File: config.mk
export PLATFORM = asap7
export DESIGN_NAME = lock_ctrl_flat
export DESIGN_NICKNAME = d
export VERILOG_FILES = /design/src/rtl/lock_ctrl_if.sv /design/src/rtl/lock_ctrl.sv /design/src/flat_wrapper.sv
export SDC_FILE = /design/constraint.sdc
export NUM_CORES = 1
export LEC_CHECK = 0
export BUFFER_PORTS_ARGS = -buffer_cell BUFx2_ASAP7_75t_R
export CORE_MARGIN = 0.75
export CORE_UTILIZATION = 25
export CORNER = BC
export DETAILED_ROUTE_END_ITERATION = 7
export PLACE_DENSITY = 0.49
export SETUP_SLACK_MARGIN = 30.0
export SYNTH_ARGS = -nofsm -noshare
export SYNTH_HDL_FRONTEND = slang
export SYNTH_SLANG_ARGS = --single-unit
File: constraint.sdc
# times in ps, capacitances in fF
create_clock -name clk -period 526 [get_ports clk]
set_clock_uncertainty 20 [all_clocks]
set_input_delay 52.6 -clock clk [delete_from_list [all_inputs] [get_ports clk]]
set_output_delay 52.6 -clock clk [all_outputs]
set_load 1 [all_outputs]
File: src/rtl/lock_ctrl_if.sv
// Keypad / display bundle for the lock controller.
// The keypad side drives the strobes; the controller drives the scan,
// display and actuator outputs.
interface lock_ctrl_if;
    logic       key_valid;
    logic [3:0] key_code;
    logic       key_enter;
    logic       key_clear;
    logic [1:0] S;
    logic [3:0] dig_en;
    logic       disp_lock;
    logic       unlocked;
    logic [1:0] fail_cnt;

    // Keypad / observer side
    modport master (
        output key_valid, key_code, key_enter, key_clear,
        input  S, dig_en, disp_lock, unlocked, fail_cnt
    );

    // Controller side
    modport slave (
        input  key_valid, key_code, key_enter, key_clear,
        output S, dig_en, disp_lock, unlocked, fail_cnt
    );
endinterface

File: src/rtl/lock_ctrl.sv
// Keypad combination lock controller.
// Collects four BCD digits, compares them with PASSWORD on enter, opens the
// lock for OPEN_CYCLES cycles and counts consecutive failures. A free-running
// scanner drives the "LOCK" display character index and digit enables.
// Optional macro LOCK_LOCKOUT_EN: the failure that brings fail_cnt to
// MAX_FAIL locks the keypad out for LOCKOUT_CYCLES cycles.
module lock_ctrl #(
    parameter logic [15:0] PASSWORD       = 16'h1234,
    parameter int          SCAN_DIV       = 4,
    parameter int          OPEN_CYCLES    = 8,
    parameter int          MAX_FAIL       = 3,
    parameter int          LOCKOUT_CYCLES = 16
) (
    input  logic         clk,
    input  logic         rst,
    lock_ctrl_if.slave   bus
);

    // Parameters below 1 make the timers meaningless; refuse to elaborate.
    if (SCAN_DIV < 1 || OPEN_CYCLES < 1 || MAX_FAIL < 1 || LOCKOUT_CYCLES < 1) begin : g_bad_param
        $error("lock_ctrl: SCAN_DIV, OPEN_CYCLES, MAX_FAIL and LOCKOUT_CYCLES must be >= 1");
    end

    localparam int PW   = (SCAN_DIV > 1)    ? $clog2(SCAN_DIV)    : 1;
    localparam int OT_W = (OPEN_CYCLES > 1) ? $clog2(OPEN_CYCLES) : 1;
    localparam logic [PW-1:0]   PRE_MAX  = PW'(SCAN_DIV - 1);
    localparam logic [OT_W-1:0] OPEN_TOP = OT_W'(OPEN_CYCLES - 1);
`ifdef LOCK_LOCKOUT_EN
    localparam int LT_W = (LOCKOUT_CYCLES > 1) ? $clog2(LOCKOUT_CYCLES) : 1;
    localparam logic [LT_W-1:0] LOCK_TOP = LT_W'(LOCKOUT_CYCLES - 1);
`endif

    typedef enum logic [1:0] {
        ST_IDLE    = 2'd0,
        ST_OPEN    = 2'd1
`ifdef LOCK_LOCKOUT_EN
        , ST_LOCKOUT = 2'd2
`endif
    } state_e;

    state_e          state_q,     state_d;
    logic [15:0]     entry_q,     entry_d;
    logic [2:0]      cnt_q,       cnt_d;
    logic [1:0]      fail_cnt_q,  fail_cnt_d;
    logic [OT_W-1:0] open_tmr_q,  open_tmr_d;
`ifdef LOCK_LOCKOUT_EN
    logic [LT_W-1:0] lock_tmr_q,  lock_tmr_d;
`endif
    logic [PW-1:0]   pre_q,       pre_d;
    logic [1:0]      s_q,         s_d;
    logic [3:0]      dig_en_q,    dig_en_d;
    logic            disp_lock_q, disp_lock_d;
    logic            unlocked_q,  unlocked_d;

    logic [1:0]      fail_inc;
    logic            digit_ok;
    logic            code_match;

    // Saturating failure increment and key qualifiers
    assign fail_inc   = (fail_cnt_q == 2'd3) ? 2'd3 : fail_cnt_q + 2'd1;
    assign digit_ok   = bus.key_valid && (bus.key_code <= 4'd9);
    assign code_match = (cnt_q == 3'd4) && (entry_q == PASSWORD);

    // Next-state logic: scanner, lock FSM and registered output values
    always_comb begin
        // NOTE: every target gets a default first so no path leaves it
        // unassigned, which would otherwise infer a latch.
        state_d     = state_q;
        entry_d     = entry_q;
        cnt_d       = cnt_q;
        fail_cnt_d  = fail_cnt_q;
        open_tmr_d  = open_tmr_q;
`ifdef LOCK_LOCKOUT_EN
        lock_tmr_d  = lock_tmr_q;
`endif
        pre_d       = pre_q;
        s_d         = s_q;

        // Scanner runs regardless of lock state
        if (pre_q == PRE_MAX) begin
            pre_d = '0;
            s_d   = s_q + 2'd1;
        end else begin
            pre_d = pre_q + PW'(1);
        end

        case (state_q)
            ST_IDLE: begin
                // clear beats enter beats digit; losers are dropped
                if (bus.key_clear) begin
                    entry_d = '0;
                    cnt_d   = '0;
                end else if (bus.key_enter) begin
                    entry_d = '0;
                    cnt_d   = '0;
                    if (code_match) begin
                        state_d    = ST_OPEN;
                        fail_cnt_d = '0;
                        open_tmr_d = OPEN_TOP;
                    end else begin
                        fail_cnt_d = fail_inc;
`ifdef LOCK_LOCKOUT_EN
                        if (int'(fail_inc) == MAX_FAIL) begin
                            state_d    = ST_LOCKOUT;
                            lock_tmr_d = LOCK_TOP;
                        end
`endif
                    end
                end else if (digit_ok && cnt_q != 3'd4) begin
                    entry_d = {entry_q[11:0], bus.key_code};
                    cnt_d   = cnt_q + 3'd1;
                end
            end

            ST_OPEN: begin
                if (bus.key_clear || open_tmr_q == '0) begin
                    state_d = ST_IDLE;
                end else begin
                    open_tmr_d = open_tmr_q - OT_W'(1);
                end
            end

`ifdef LOCK_LOCKOUT_EN
            ST_LOCKOUT: begin
                if (lock_tmr_q == '0) begin
                    state_d    = ST_IDLE;
                    fail_cnt_d = '0;
                end else begin
                    lock_tmr_d = lock_tmr_q - LT_W'(1);
                end
            end
`endif

            default: begin
                state_d = ST_IDLE;
                entry_d = '0;
                cnt_d   = '0;
            end
        endcase

        // Outputs are computed from next state so they register in step
        dig_en_d    = ~(4'b0001 << s_d);
        unlocked_d  = (state_d == ST_OPEN);
        disp_lock_d = (state_d != ST_OPEN);
    end

    // State and output registers with synchronous reset
    always_ff @(posedge clk) begin
        // NOTE: sequential state uses non-blocking assignments so every
        // register samples pre-edge values regardless of statement order.
        if (rst) begin
            state_q     <= ST_IDLE;
            entry_q     <= '0;
            cnt_q       <= '0;
            fail_cnt_q  <= '0;
            open_tmr_q  <= '0;
`ifdef LOCK_LOCKOUT_EN
            lock_tmr_q  <= '0;
`endif
            pre_q       <= '0;
            s_q         <= '0;
            dig_en_q    <= 4'b1110;
            disp_lock_q <= 1'b1;
            unlocked_q  <= 1'b0;
        end else begin
            state_q     <= state_d;
            entry_q     <= entry_d;
            cnt_q       <= cnt_d;
            fail_cnt_q  <= fail_cnt_d;
            open_tmr_q  <= open_tmr_d;
`ifdef LOCK_LOCKOUT_EN
            lock_tmr_q  <= lock_tmr_d;
`endif
            pre_q       <= pre_d;
            s_q         <= s_d;
            dig_en_q    <= dig_en_d;
            disp_lock_q <= disp_lock_d;
            unlocked_q  <= unlocked_d;
        end
    end

    assign bus.S         = s_q;
    assign bus.dig_en    = dig_en_q;
    assign bus.disp_lock = disp_lock_q;
    assign bus.unlocked  = unlocked_q;
    assign bus.fail_cnt  = fail_cnt_q;

endmodule

File: src/flat_wrapper.sv
// flat-port wrapper written by rule: the top's interface ports become plain ports
module lock_ctrl_flat 
#(
    parameter logic [15:0] PASSWORD       = 16'h1234,
    parameter int          SCAN_DIV       = 4,
    parameter int          OPEN_CYCLES    = 8,
    parameter int          MAX_FAIL       = 3,
    parameter int          LOCKOUT_CYCLES = 16
)
  (clk, rst, bus_key_valid, bus_key_code, bus_key_enter, bus_key_clear, bus_S, bus_dig_en, bus_disp_lock, bus_unlocked, bus_fail_cnt);
  lock_ctrl_if bus_i ();
  input  logic clk;
  input  logic rst;
  input wire logic [$bits(bus_i.key_valid)-1:0] bus_key_valid;
  input wire logic [$bits(bus_i.key_code)-1:0] bus_key_code;
  input wire logic [$bits(bus_i.key_enter)-1:0] bus_key_enter;
  input wire logic [$bits(bus_i.key_clear)-1:0] bus_key_clear;
  output wire logic [$bits(bus_i.S)-1:0] bus_S;
  output wire logic [$bits(bus_i.dig_en)-1:0] bus_dig_en;
  output wire logic [$bits(bus_i.disp_lock)-1:0] bus_disp_lock;
  output wire logic [$bits(bus_i.unlocked)-1:0] bus_unlocked;
  output wire logic [$bits(bus_i.fail_cnt)-1:0] bus_fail_cnt;
  assign bus_i.key_valid = bus_key_valid;
  assign bus_i.key_code = bus_key_code;
  assign bus_i.key_enter = bus_key_enter;
  assign bus_i.key_clear = bus_key_clear;
  assign bus_S = bus_i.S;
  assign bus_dig_en = bus_i.dig_en;
  assign bus_disp_lock = bus_i.disp_lock;
  assign bus_unlocked = bus_i.unlocked;
  assign bus_fail_cnt = bus_i.fail_cnt;
  lock_ctrl #(.PASSWORD(PASSWORD), .SCAN_DIV(SCAN_DIV), .OPEN_CYCLES(OPEN_CYCLES), .MAX_FAIL(MAX_FAIL), .LOCKOUT_CYCLES(LOCKOUT_CYCLES)) u_core (.clk(clk), .rst(rst), .bus(bus_i));
endmodule
==> results of run 1 <==
[synthesized netlist by cell type (all sizes together)]
master,number
INV,25
OAI21,4
AO32,1
OAI22,1
OR2,2
AND2,8
AND4,8
OR3,9
AO21,17
AOI211,5
AND5,3
BUF,9
XNOR2,2
AND3,15
NAND2,3
NOR2,19
XOR2,1
OA21,7
DFFHQN,34
OA211,1
[through the flow]
step	setup WS, ps	area, µm²	util
after floorplan	326.9	22.99	-
after global placement	283.9	25.35	0.2807
after detailed placement	282.1	25.35	0.2807
after CTS	288.8	25.86	0.2864
after global routing	281.6	25.86	0.2864
final	288.8	25.86	0.2864
[cells by family after synthesis]
family	synth area share
AOI/OAI and AO/OA	0.1756
and+or+nand+nor	0.2771
DFF	0.4312
buffers and inverters	0.09512
xor gates and xnor gates	0.02093
[routing by layer]
layer  share of wire  wire [µm]  up-vias  track usage
M5             0.029         11        0      0.01538
M4             0.060         23       17      0.01479
M7                 0          0        -            0
M6                 0          0        0            0
M3              0.45        170       71      0.07078
M1                 -          -      612            -
M2              0.46        177      773      0.09716
[power breakdown]
part           total [mW]  switching [mW]  internal, mW
Combinational      0.0152         0.00874       0.00641
Sequential          0.101         0.00160        0.0992
Clock              0.0486          0.0309        0.0177
Total               0.165          0.0413         0.123
[critical path: cells and delay by family (launching register included)]
family,cells,cell delay (ps)
buffers and inverters,1,8
AO/OA/AOI/OAI,2,78
flip-flops,1,76
AND/OR/NAND/NOR,2,44
[final cells by class]
| type | instances | area (µm²) | share of cell area |
|---|---|---|---|
| multi-input cells | 106 | 10.89 | 0.4211 |
| flip-flops and latches | 34 | 9.914 | 0.3833 |
| well taps | 70 | 2.041 | 0.07892 |
| inverters | 25 | 1.196 | 0.04622 |
| clock buffers | 7 | 0.5103 | 0.01973 |
| repair buffers | 18 | 1.312 | 0.05073 |
[sequential cells by signal, summed over array words and instances, names as in the netlist]
signal and cells:
u_core.pre_q 2, u_core.entry_q 16, u_core.bus.disp_lock 1, u_core.open_tmr_q 3, u_core.bus.dig_en 4, u_core.bus.fail_cnt 2, u_core.bus.S 2, u_core.state_q 1
u_core.cnt_q 3
[worst min path at each step]
stage | start | end | slack, ps
after floorplan | u_core.bus.S[1]$_SDFF_PP0_ | u_core.bus.dig_en[1]$_SDFF_PP1_ | 13
after global placement | u_core.bus.S[1]$_SDFF_PP0_ | u_core.bus.dig_en[1]$_SDFF_PP1_ | 15
after detailed placement | u_core.bus.S[1]$_SDFF_PP0_ | u_core.bus.dig_en[1]$_SDFF_PP1_ | 14
after CTS | u_core.bus.S[1]$_SDFF_PP0_ | u_core.bus.dig_en[1]$_SDFF_PP1_ | 14
after global routing | bus_key_code[2] | u_core.entry_q[2]$_SDFFE_PP0P_ | 15
final | u_core.bus.S[1]$_SDFF_PP0_ | u_core.bus.dig_en[1]$_SDFF_PP1_ | 14
==> impl_results.md, run 1 <==
* Status: complete, no violations
* Initial Util at 0.2546
* Number of distinct library cells after synthesis at 30
* Placed Cells at 253
* Slowest CP cell: DFFHQNx1
* Vias at 1473
* RSZ-0062 raised after global routing: no
* Critical R2R Capture: u_core.entry_q[3]$_SDFFE_PP0P_
* Critical Path Sink Type: flip-flop
* Largest stage delay, worst path at 76 ps
* Worst Tran Pin Value at 98.12 ps
* Share of cells above drive strength 1 at 0.3421
* Area delta synth->final at 12.49%
* CTS root buffer: BUFx2
* Sequential-to-total area share from yosys stat at 0.4312
* Total Routing Usage GR at 0.04029
* RePlAce Congestion at 0.5385
* Final count of hold timing violations at 0
* Pleak at 15.91 nW
* Hold Path Cell Cnt at 1
* Setup TNS at 0 ps
* Cts bufs inserted at 5
* Fin crit share at 0.4510
* Overall power at 164.6 µW
* Hold buffers post-CTS at 0
* Core Area at 90.32 µm²
* Die ar. at 123.0 µm²
* Reg2reg start: u_core.state_q[0]$_SDFF_PP0_
* Worst hold path type: reg2reg
* Die extent in x at 11.09 µm
* Number of global-route vias before repair at 1387
* Max-cap viol count at 0
* Global-route wire length before repair at 638 µm
* Ranking of synthesized cells by area: DFFHQNx1 (43%), NOR2x1 (6.8%), AND3x1 (5.7%), INVx1 (4.6%), AOI211x1 (3.8%)
* Slew HR at 0.6934
* Setup crit end: u_core.entry_q[3]$_SDFFE_PP0P_
* Leading cell type in the layout, fill and taps excluded: DFFHQNx1
* FF-to-FF path depth at 5
* Iter 0 DRT Violations at 13
* Cells after synthesis at 174
* Top-level port count at 19
* Critical path type: reg2reg
* Critical path origin: u_core.state_q[0]$_SDFF_PP0_
* Clk pin slew, worst setup/hold paths at 22 ps
* H-Tree Depth at 2
* Final count of negative-setup-slack endpoints at 0
* Fin nets at 199
* Crit path DAT at 247 ps
* CTS tree: done
* Post-route DRC at 0
* Ant diodes at 0
* Area share of the largest cell type after synthesis at 0.4312
* Synthesized area at 22.99 µm²
* Vias per Instance at 5.665
* TritonCTS sink count at 34
* Buffers on Ports at 18
* Tmin final at 237.2 ps
* TritonRoute pass-1 iters at 2
* PwrDens at 6363 nW/µm²
* Largest area contributor in the netlist: DFFHQNx1
* Chip Height at 11.09 µm
* Syn Nets at 183
* Fin cells at 260
* Crit path max fanout at 18
* DRT antenna net count at 0
* Drt total wl at 382 µm
* # fillers at 442
* Commonest cells after routing, fill and taps aside: DFFHQNx1 (34), BUFx2 (25), INVx1 (24), NOR2x1 (18), AND3x1 (15)
* Average size of a mapped cell at 0.1321 µm²
* Total grt overflow at 0
* Clock latency on the worst-skew pair at 37 ps
* Crit-path cells: INVx8 -> OR3x2 -> OAI21x1 -> AO32x1 -> AND2x2
* Std-Cell Rows at 35
* Worst VDD drop at 1.279 mV
* Critical Path Source Type: flip-flop
* Post-CTS setup buffers at 0
* Fin Hold WS at 14.27 ps
* Fmax at 4215 MHz
* WL/cell at 1.469 µm
* Max Slew Vio Count at 0
* Data required time at the worst endpoint at 536 ps
* Largest net degree at the start of global routing at 26
* Yosys reg bits at 34
* R2r setup slk at 289 ps
* Post-CTS sizing at 0
* Dpl hpwl at 270 µm
* Maximum clock path buffer count at 2
* Synth Warn # at 1
No activity file was read; power rests on OpenSTA's default activity.
==> run 2, diff against run 1 <==
PLACE_DENSITY = 0.5   (was 0.49)
clock period = 190 ps   (was 526 ps; I/O delays follow)
==> run 2 against run 1 <==
  * Routed wire length up 14%
  * Setup slack worse by 290 ps
  * Sequential cell count stayed put
  * Sequential power rose to 2.8 times the previous value
  * Cell area is 18% higher
  * Sequential share of layout area decreased by 5.8 points
  * Total power increased to 3.2 times the previous value
  * Critical endpoint is now u_core.entry_q[11]$_SDFFE_PP0P_
  * Highest routed layer unchanged
==> impl_results.md, run 2 (synthesis gave the netlist of run 1 again) <==
* Fmax at 5283 MHz
* Vias per Instance at 5.384
* Critical path type: reg2reg
* Placed Cells at 271
* Slew HR at 0.7818
* CTS tree: done
* Clk pin slew, worst setup/hold paths at 23 ps
* Std-Cell Rows at 35
* Critical Path Sink Type: flip-flop
* Setup ws final at 0.7063 ps
* Buffers on Ports at 18
* Leading cell type in the layout, fill and taps excluded: BUFx2
* Core Util, Final at 0.3375
* Critical Path Source Type: flip-flop
* Fin nets at 240
* Max FFs per register at 16
* Iter 0 DRT Violations at 19
* Number of global-route vias before repair at 1607
* Fin Hold WS at 2.610 ps
* M4 WL at 19 µm
* Drt total wl at 436 µm
* WL/cell at 1.444 µm
* Max Slew Vio Count at 0
* Die ar. at 123.0 µm²
* Vias at 1626
* Pleak at 21.41 nW
* Setup TNS at 0 ps
* Top-level port count at 19
* Total grt overflow at 0
* Share of cells above drive strength 1 at 0.4698
* Chip Height at 11.09 µm
* Data required time at the worst endpoint at 200 ps
* Total Routing Usage GR at 0.04591
* Worst Tran Pin Value at 69.81 ps
* Global-route wire length before repair at 723 µm
* H-Tree Depth at 2
* Area delta synth->final at 32.59%
* Clock latency on the worst-skew pair at 38 ps
* Top reg by flops: u_core.entry_q
* RePlAce Congestion at 0.5342
* Worst VDD drop at 4.162 mV
* Commonest cells after routing, fill and taps aside: BUFx2 (36), DFFHQNx1 (34), INVx1 (24), NOR2x1 (17), BUFx3 (17)
* Worst slack, placed at -1.292 ps
* Dpl hpwl at 294.8 µm
* Fin crit share at 0.9963
* Fin cells at 302
* Initial Util at 0.2546
* WL M2 at 195 µm
* CTS root buffer: BUFx2
* Top routing layer used: M5
* Largest stage delay, worst path at 44 ps
* Worst hold path type: in2reg
* Max-cap viol count at 0
* Core Area at 90.32 µm²
* Maximum clock path buffer count at 2
* Fin area at 30.49 µm²
* Die extent in x at 11.09 µm
* DRT antenna net count at 0
* Overall power at 528.3 µW
* Ant diodes at 0
* Post-DP Area at 27.40 µm²
* TritonRoute pass-1 iters at 2
* Status: complete, no violations
* Post-route DRC at 0
* Tmin final at 189.3 ps
* Slowest CP cell: DFFHQNx1
* Crit path max fanout at 7
* PwrDens at 17330 nW/µm²
* TritonCTS sink count at 34
* Crit-path cells: BUFx6f -> INVx8 -> OR3x2 -> OA21x2 -> OR3x4 -> OAI21x1
* Final count of hold timing violations at 0
* RSZ-0062 raised after global routing: yes
* Cts bufs inserted at 5
* Largest net degree at the start of global routing at 25
* Final count of negative-setup-slack endpoints at 0
* Detail Route M3 WL at 208 µm
* Crit path DAT at 200 ps
-- run 2: layout make-up --
| type | instances | area [µm²] |
|---|---|---|
| flip-flops and latches | 34 | 9.914 |
| well taps | 70 | 2.041 |
| inverters | 25 | 1.196 |
| multi-input cells | 106 | 11.12 |
| repair buffers | 59 | 5.424 |
| clock buffers | 8 | 0.7873 |
| fillers | 467 | 59.84 |
-- run 2: repair_timing --
action                                  CTS  global route
endpoints found under the setup margin   26            27
hold endpoints to repair                  9             0
hold buffers                             12             0
gates cloned                              1             0
setup buffers                             8             2
pin swaps                                 9             8
gates resized for setup                   5             6
-- run 2: path summary, 6_finish.rpt --
path / start / end / slack (ps) / cells past startpoint
setup / recovery: u_core.state_q[0]$_SDFF_PP0_ / u_core.entry_q[11]$_SDFFE_PP0P_ / 0.7 / 6
hold / removal: rst / u_core.open_tmr_q[0]$_SDFFE_PP0P_ / 3 / 4
hold reg to reg: u_core.bus.S[1]$_SDFF_PP0_ / u_core.bus.dig_en[1]$_SDFF_PP1_ / 15 / 1
setup reg to reg: u_core.state_q[0]$_SDFF_PP0_ / u_core.entry_q[11]$_SDFFE_PP0P_ / 0.7 / 6
-- run 2: power breakdown --
| part | switching, mW | internal [mW] |
|---|---|---|
| logic | 0.0295 | 0.0341 |
| clock network | 0.0958 | 0.0902 |
| registers | 0.00415 | 0.275 |
| total | 0.129 | 0.399 |
-- run 2: layer usage --
metal | vias to the layer above | global-route usage
M7 | - | 0
M6 | 0 | 0
M5 | 0 | 0.01811
M4 | 15 | 0.01249
M3 | 52 | 0.08892
M2 | 864 | 0.1044
M1 | 695 | -
-- run 2: worst max-delay path, delay by kind of cell, from the launching register on --
kind            cells  cell delay [ps]
simple gates        2               61
compound gates      2               33
flops               1               44
buf+inv             2               23
==> run 3, diff against run 2 <==
CORE_UTILIZATION = 52   (was 25)
PLACE_DENSITY = 0.82   (was 0.5)
REMOVE_ABC_BUFFERS = 1   (was not set)
==> run 3 against run 2 <==
  * Die area shrank 46%
  * Routed wire length shrank 5.3%
  * Cell area shrank 3.8%
==> impl_results.md, run 3 (synthesis gave the netlist of run 1 again) <==
* Core Util, Final at 0.6812
* Global-route wire length before repair at 666 µm
* Slowest CP cell: DFFHQNx1
* Maximum clock path buffer count at 2
* Total grt overflow at 0
* Crit-path cells: BUFx6f -> INVx8 -> OR3x2 -> OA21x2 -> OR3x4 -> OAI21x1
* Worst Tran Pin Value at 69.56 ps
* Detail Route M3 WL at 219 µm
* Fin cells at 280
* Max-cap viol count at 0
* Initial Util at 0.5342
* Top-level port count at 19
* H-Tree Depth at 2
* TritonCTS sink count at 34
* Fin crit share at 0.9906
* Die ar. at 66.41 µm²
* FF-to-FF path depth at 6
* CTS tree: done
* Top reg by flops: u_core.entry_q
* Hold Crit Start: bus_key_clear
* Max FFs per register at 16
* Critical Path Source Type: flip-flop
* Std-Cell Rows at 24
* Vias at 1672
* Drt total wl at 413 µm
* Critical path origin: u_core.state_q[0]$_SDFF_PP0_
* M4 WL at 34 µm
* Share of cells above drive strength 1 at 0.4655
* Crit path DAT at 198 ps
* WL M2 at 150 µm
* Worst VDD drop at 3.482 mV
* Setup ws final at 1.790 ps
* Clk pin slew, worst setup/hold paths at 24 ps
* Vias per Instance at 5.971
* Reg2reg start: u_core.state_q[0]$_SDFF_PP0_
* Critical path type: reg2reg
* Data required time at the worst endpoint at 200 ps
* Tmin final at 188.2 ps
* WL/cell at 1.475 µm
* Iter 0 DRT Violations at 10
* Critical Path Sink Type: flip-flop
* Multi-input gate area at 10.96 µm²
* Buffers on Ports at 18
* Area delta synth->final at 27.52%
* Status: complete, no violations
* Pleak at 20.77 nW
* Dpl hpwl at 281 µm
* Placed Cells at 248
* Ant diodes at 0
* Fmax at 5313 MHz
* Core Area at 43.04 µm²
* CTS root buffer: BUFx2
* Post-route DRC at 0
* R2r setup slk at 2 ps
* PwrDens at 17190 nW/µm²
* # fillers at 209
* Number of global-route vias before repair at 1642
* Slew HR at 0.7826
* Largest net degree at the start of global routing at 17
* Overall power at 504.0 µW
* Worst Hold Endpoint: u_core.bus.fail_cnt[0]$_SDFFE_PP0P_
* Leading cell type in the layout, fill and taps excluded: BUFx2
* RePlAce Congestion at 0.4886
* Cts bufs inserted at 5
* Die extent in x at 8.149 µm
* Clock latency on the worst-skew pair at 38 ps
* Final count of negative-setup-slack endpoints at 0
* RSZ-0062 raised after global routing: yes
* Final count of hold timing violations at 0
* Max Slew Vio Count at 0
* Register area at 9.914 µm²
* Worst slack, placed at -0.05551 ps
* Hold Path Cell Cnt at 4
* Crit path max fanout at 7
* Largest stage delay, worst path at 41 ps
* TritonRoute pass-1 iters at 2
* Fin nets at 240
* Total Routing Usage GR at 0.07845
* Critical R2R Capture: u_core.entry_q[15]$_SDFFE_PP0P_
* DRT antenna net count at 0
* Chip Height at 8.149 µm
* Worst hold path type: in2reg
* Commonest cells after routing, fill and taps aside: BUFx2 (35), DFFHQNx1 (34), INVx1 (24), BUFx3 (22), NOR2x1 (18)
## run 3: timing repair
action,4_1_cts,5_1_grt
resized for setup,7,1
cloned,0,0
pin swaps,13,4
hold endpoints to repair,12,0
setup buffers,6,5
endpoints found under the setup margin,27,27
hold buffers,13,0
## run 3: stage by stage
step,TNS (ps),cell area (µm²),hold slack (ps)
after CTS,0,28.85,1.747
after global placement,0,26.38,13.92
after floorplan,-355.8,22.00,-5.735
final,0,29.32,3.225
after global routing,-5.277,29.32,2.204
after detailed placement,-0.05551,26.38,13.87
## run 3: worst max-delay path: cells and delay by family, from the launching register on
| kind | cells | cell delay, ps |
|---|---|---|
| buf+inv | 2 | 22 |
| flops | 1 | 41 |
| compound gates | 2 | 33 |
| simple gates | 2 | 61 |
## run 3: power by group
part	switching, mW	internal [mW]	total (mW)
combinational	0.0286	0.0317	0.0603
clock	0.0916	0.0732	0.165
sequential	0.00429	0.275	0.279
total	0.124	0.379	0.504
## run 3: cell type report
type	instances	share of cell area
inverters	25	0.04078
clock buffers	8	0.02437
flip-flops and latches	34	0.3381
multi-input cells	106	0.3739
repair buffers	59	0.1750
well taps	48	0.04774
## run 3: worst max-delay path by stage
stage                                                   end  cells after the start  slack [ps]
after floorplan              u_core.entry_q[3]$_SDFFE_PP0P_                      5         -33
after global placement       u_core.entry_q[7]$_SDFFE_PP0P_                      7         0.9
after detailed placement     u_core.entry_q[7]$_SDFFE_PP0P_                      6       -0.06
after CTS                   u_core.entry_q[11]$_SDFFE_PP0P_                      6           4
after global routing      u_core.open_tmr_q[0]$_SDFFE_PP0P_                      5          -1
final                       u_core.entry_q[15]$_SDFFE_PP0P_                      6           2
## run 3: layer usage
| layer | part of all wire | vias to the layer above | track usage |
|---|---|---|---|
| M2 | 0.36 | 866 | 0.1539 |
| M6 | 0 | 0 | 0 |
| M3 | 0.53 | 94 | 0.1709 |
| M1 | - | 695 | - |
| M4 | 0.082 | 17 | 0.03038 |
| M5 | 0.019 | 0 | 0.02286 |
| M7 | 0 | - | 0 |
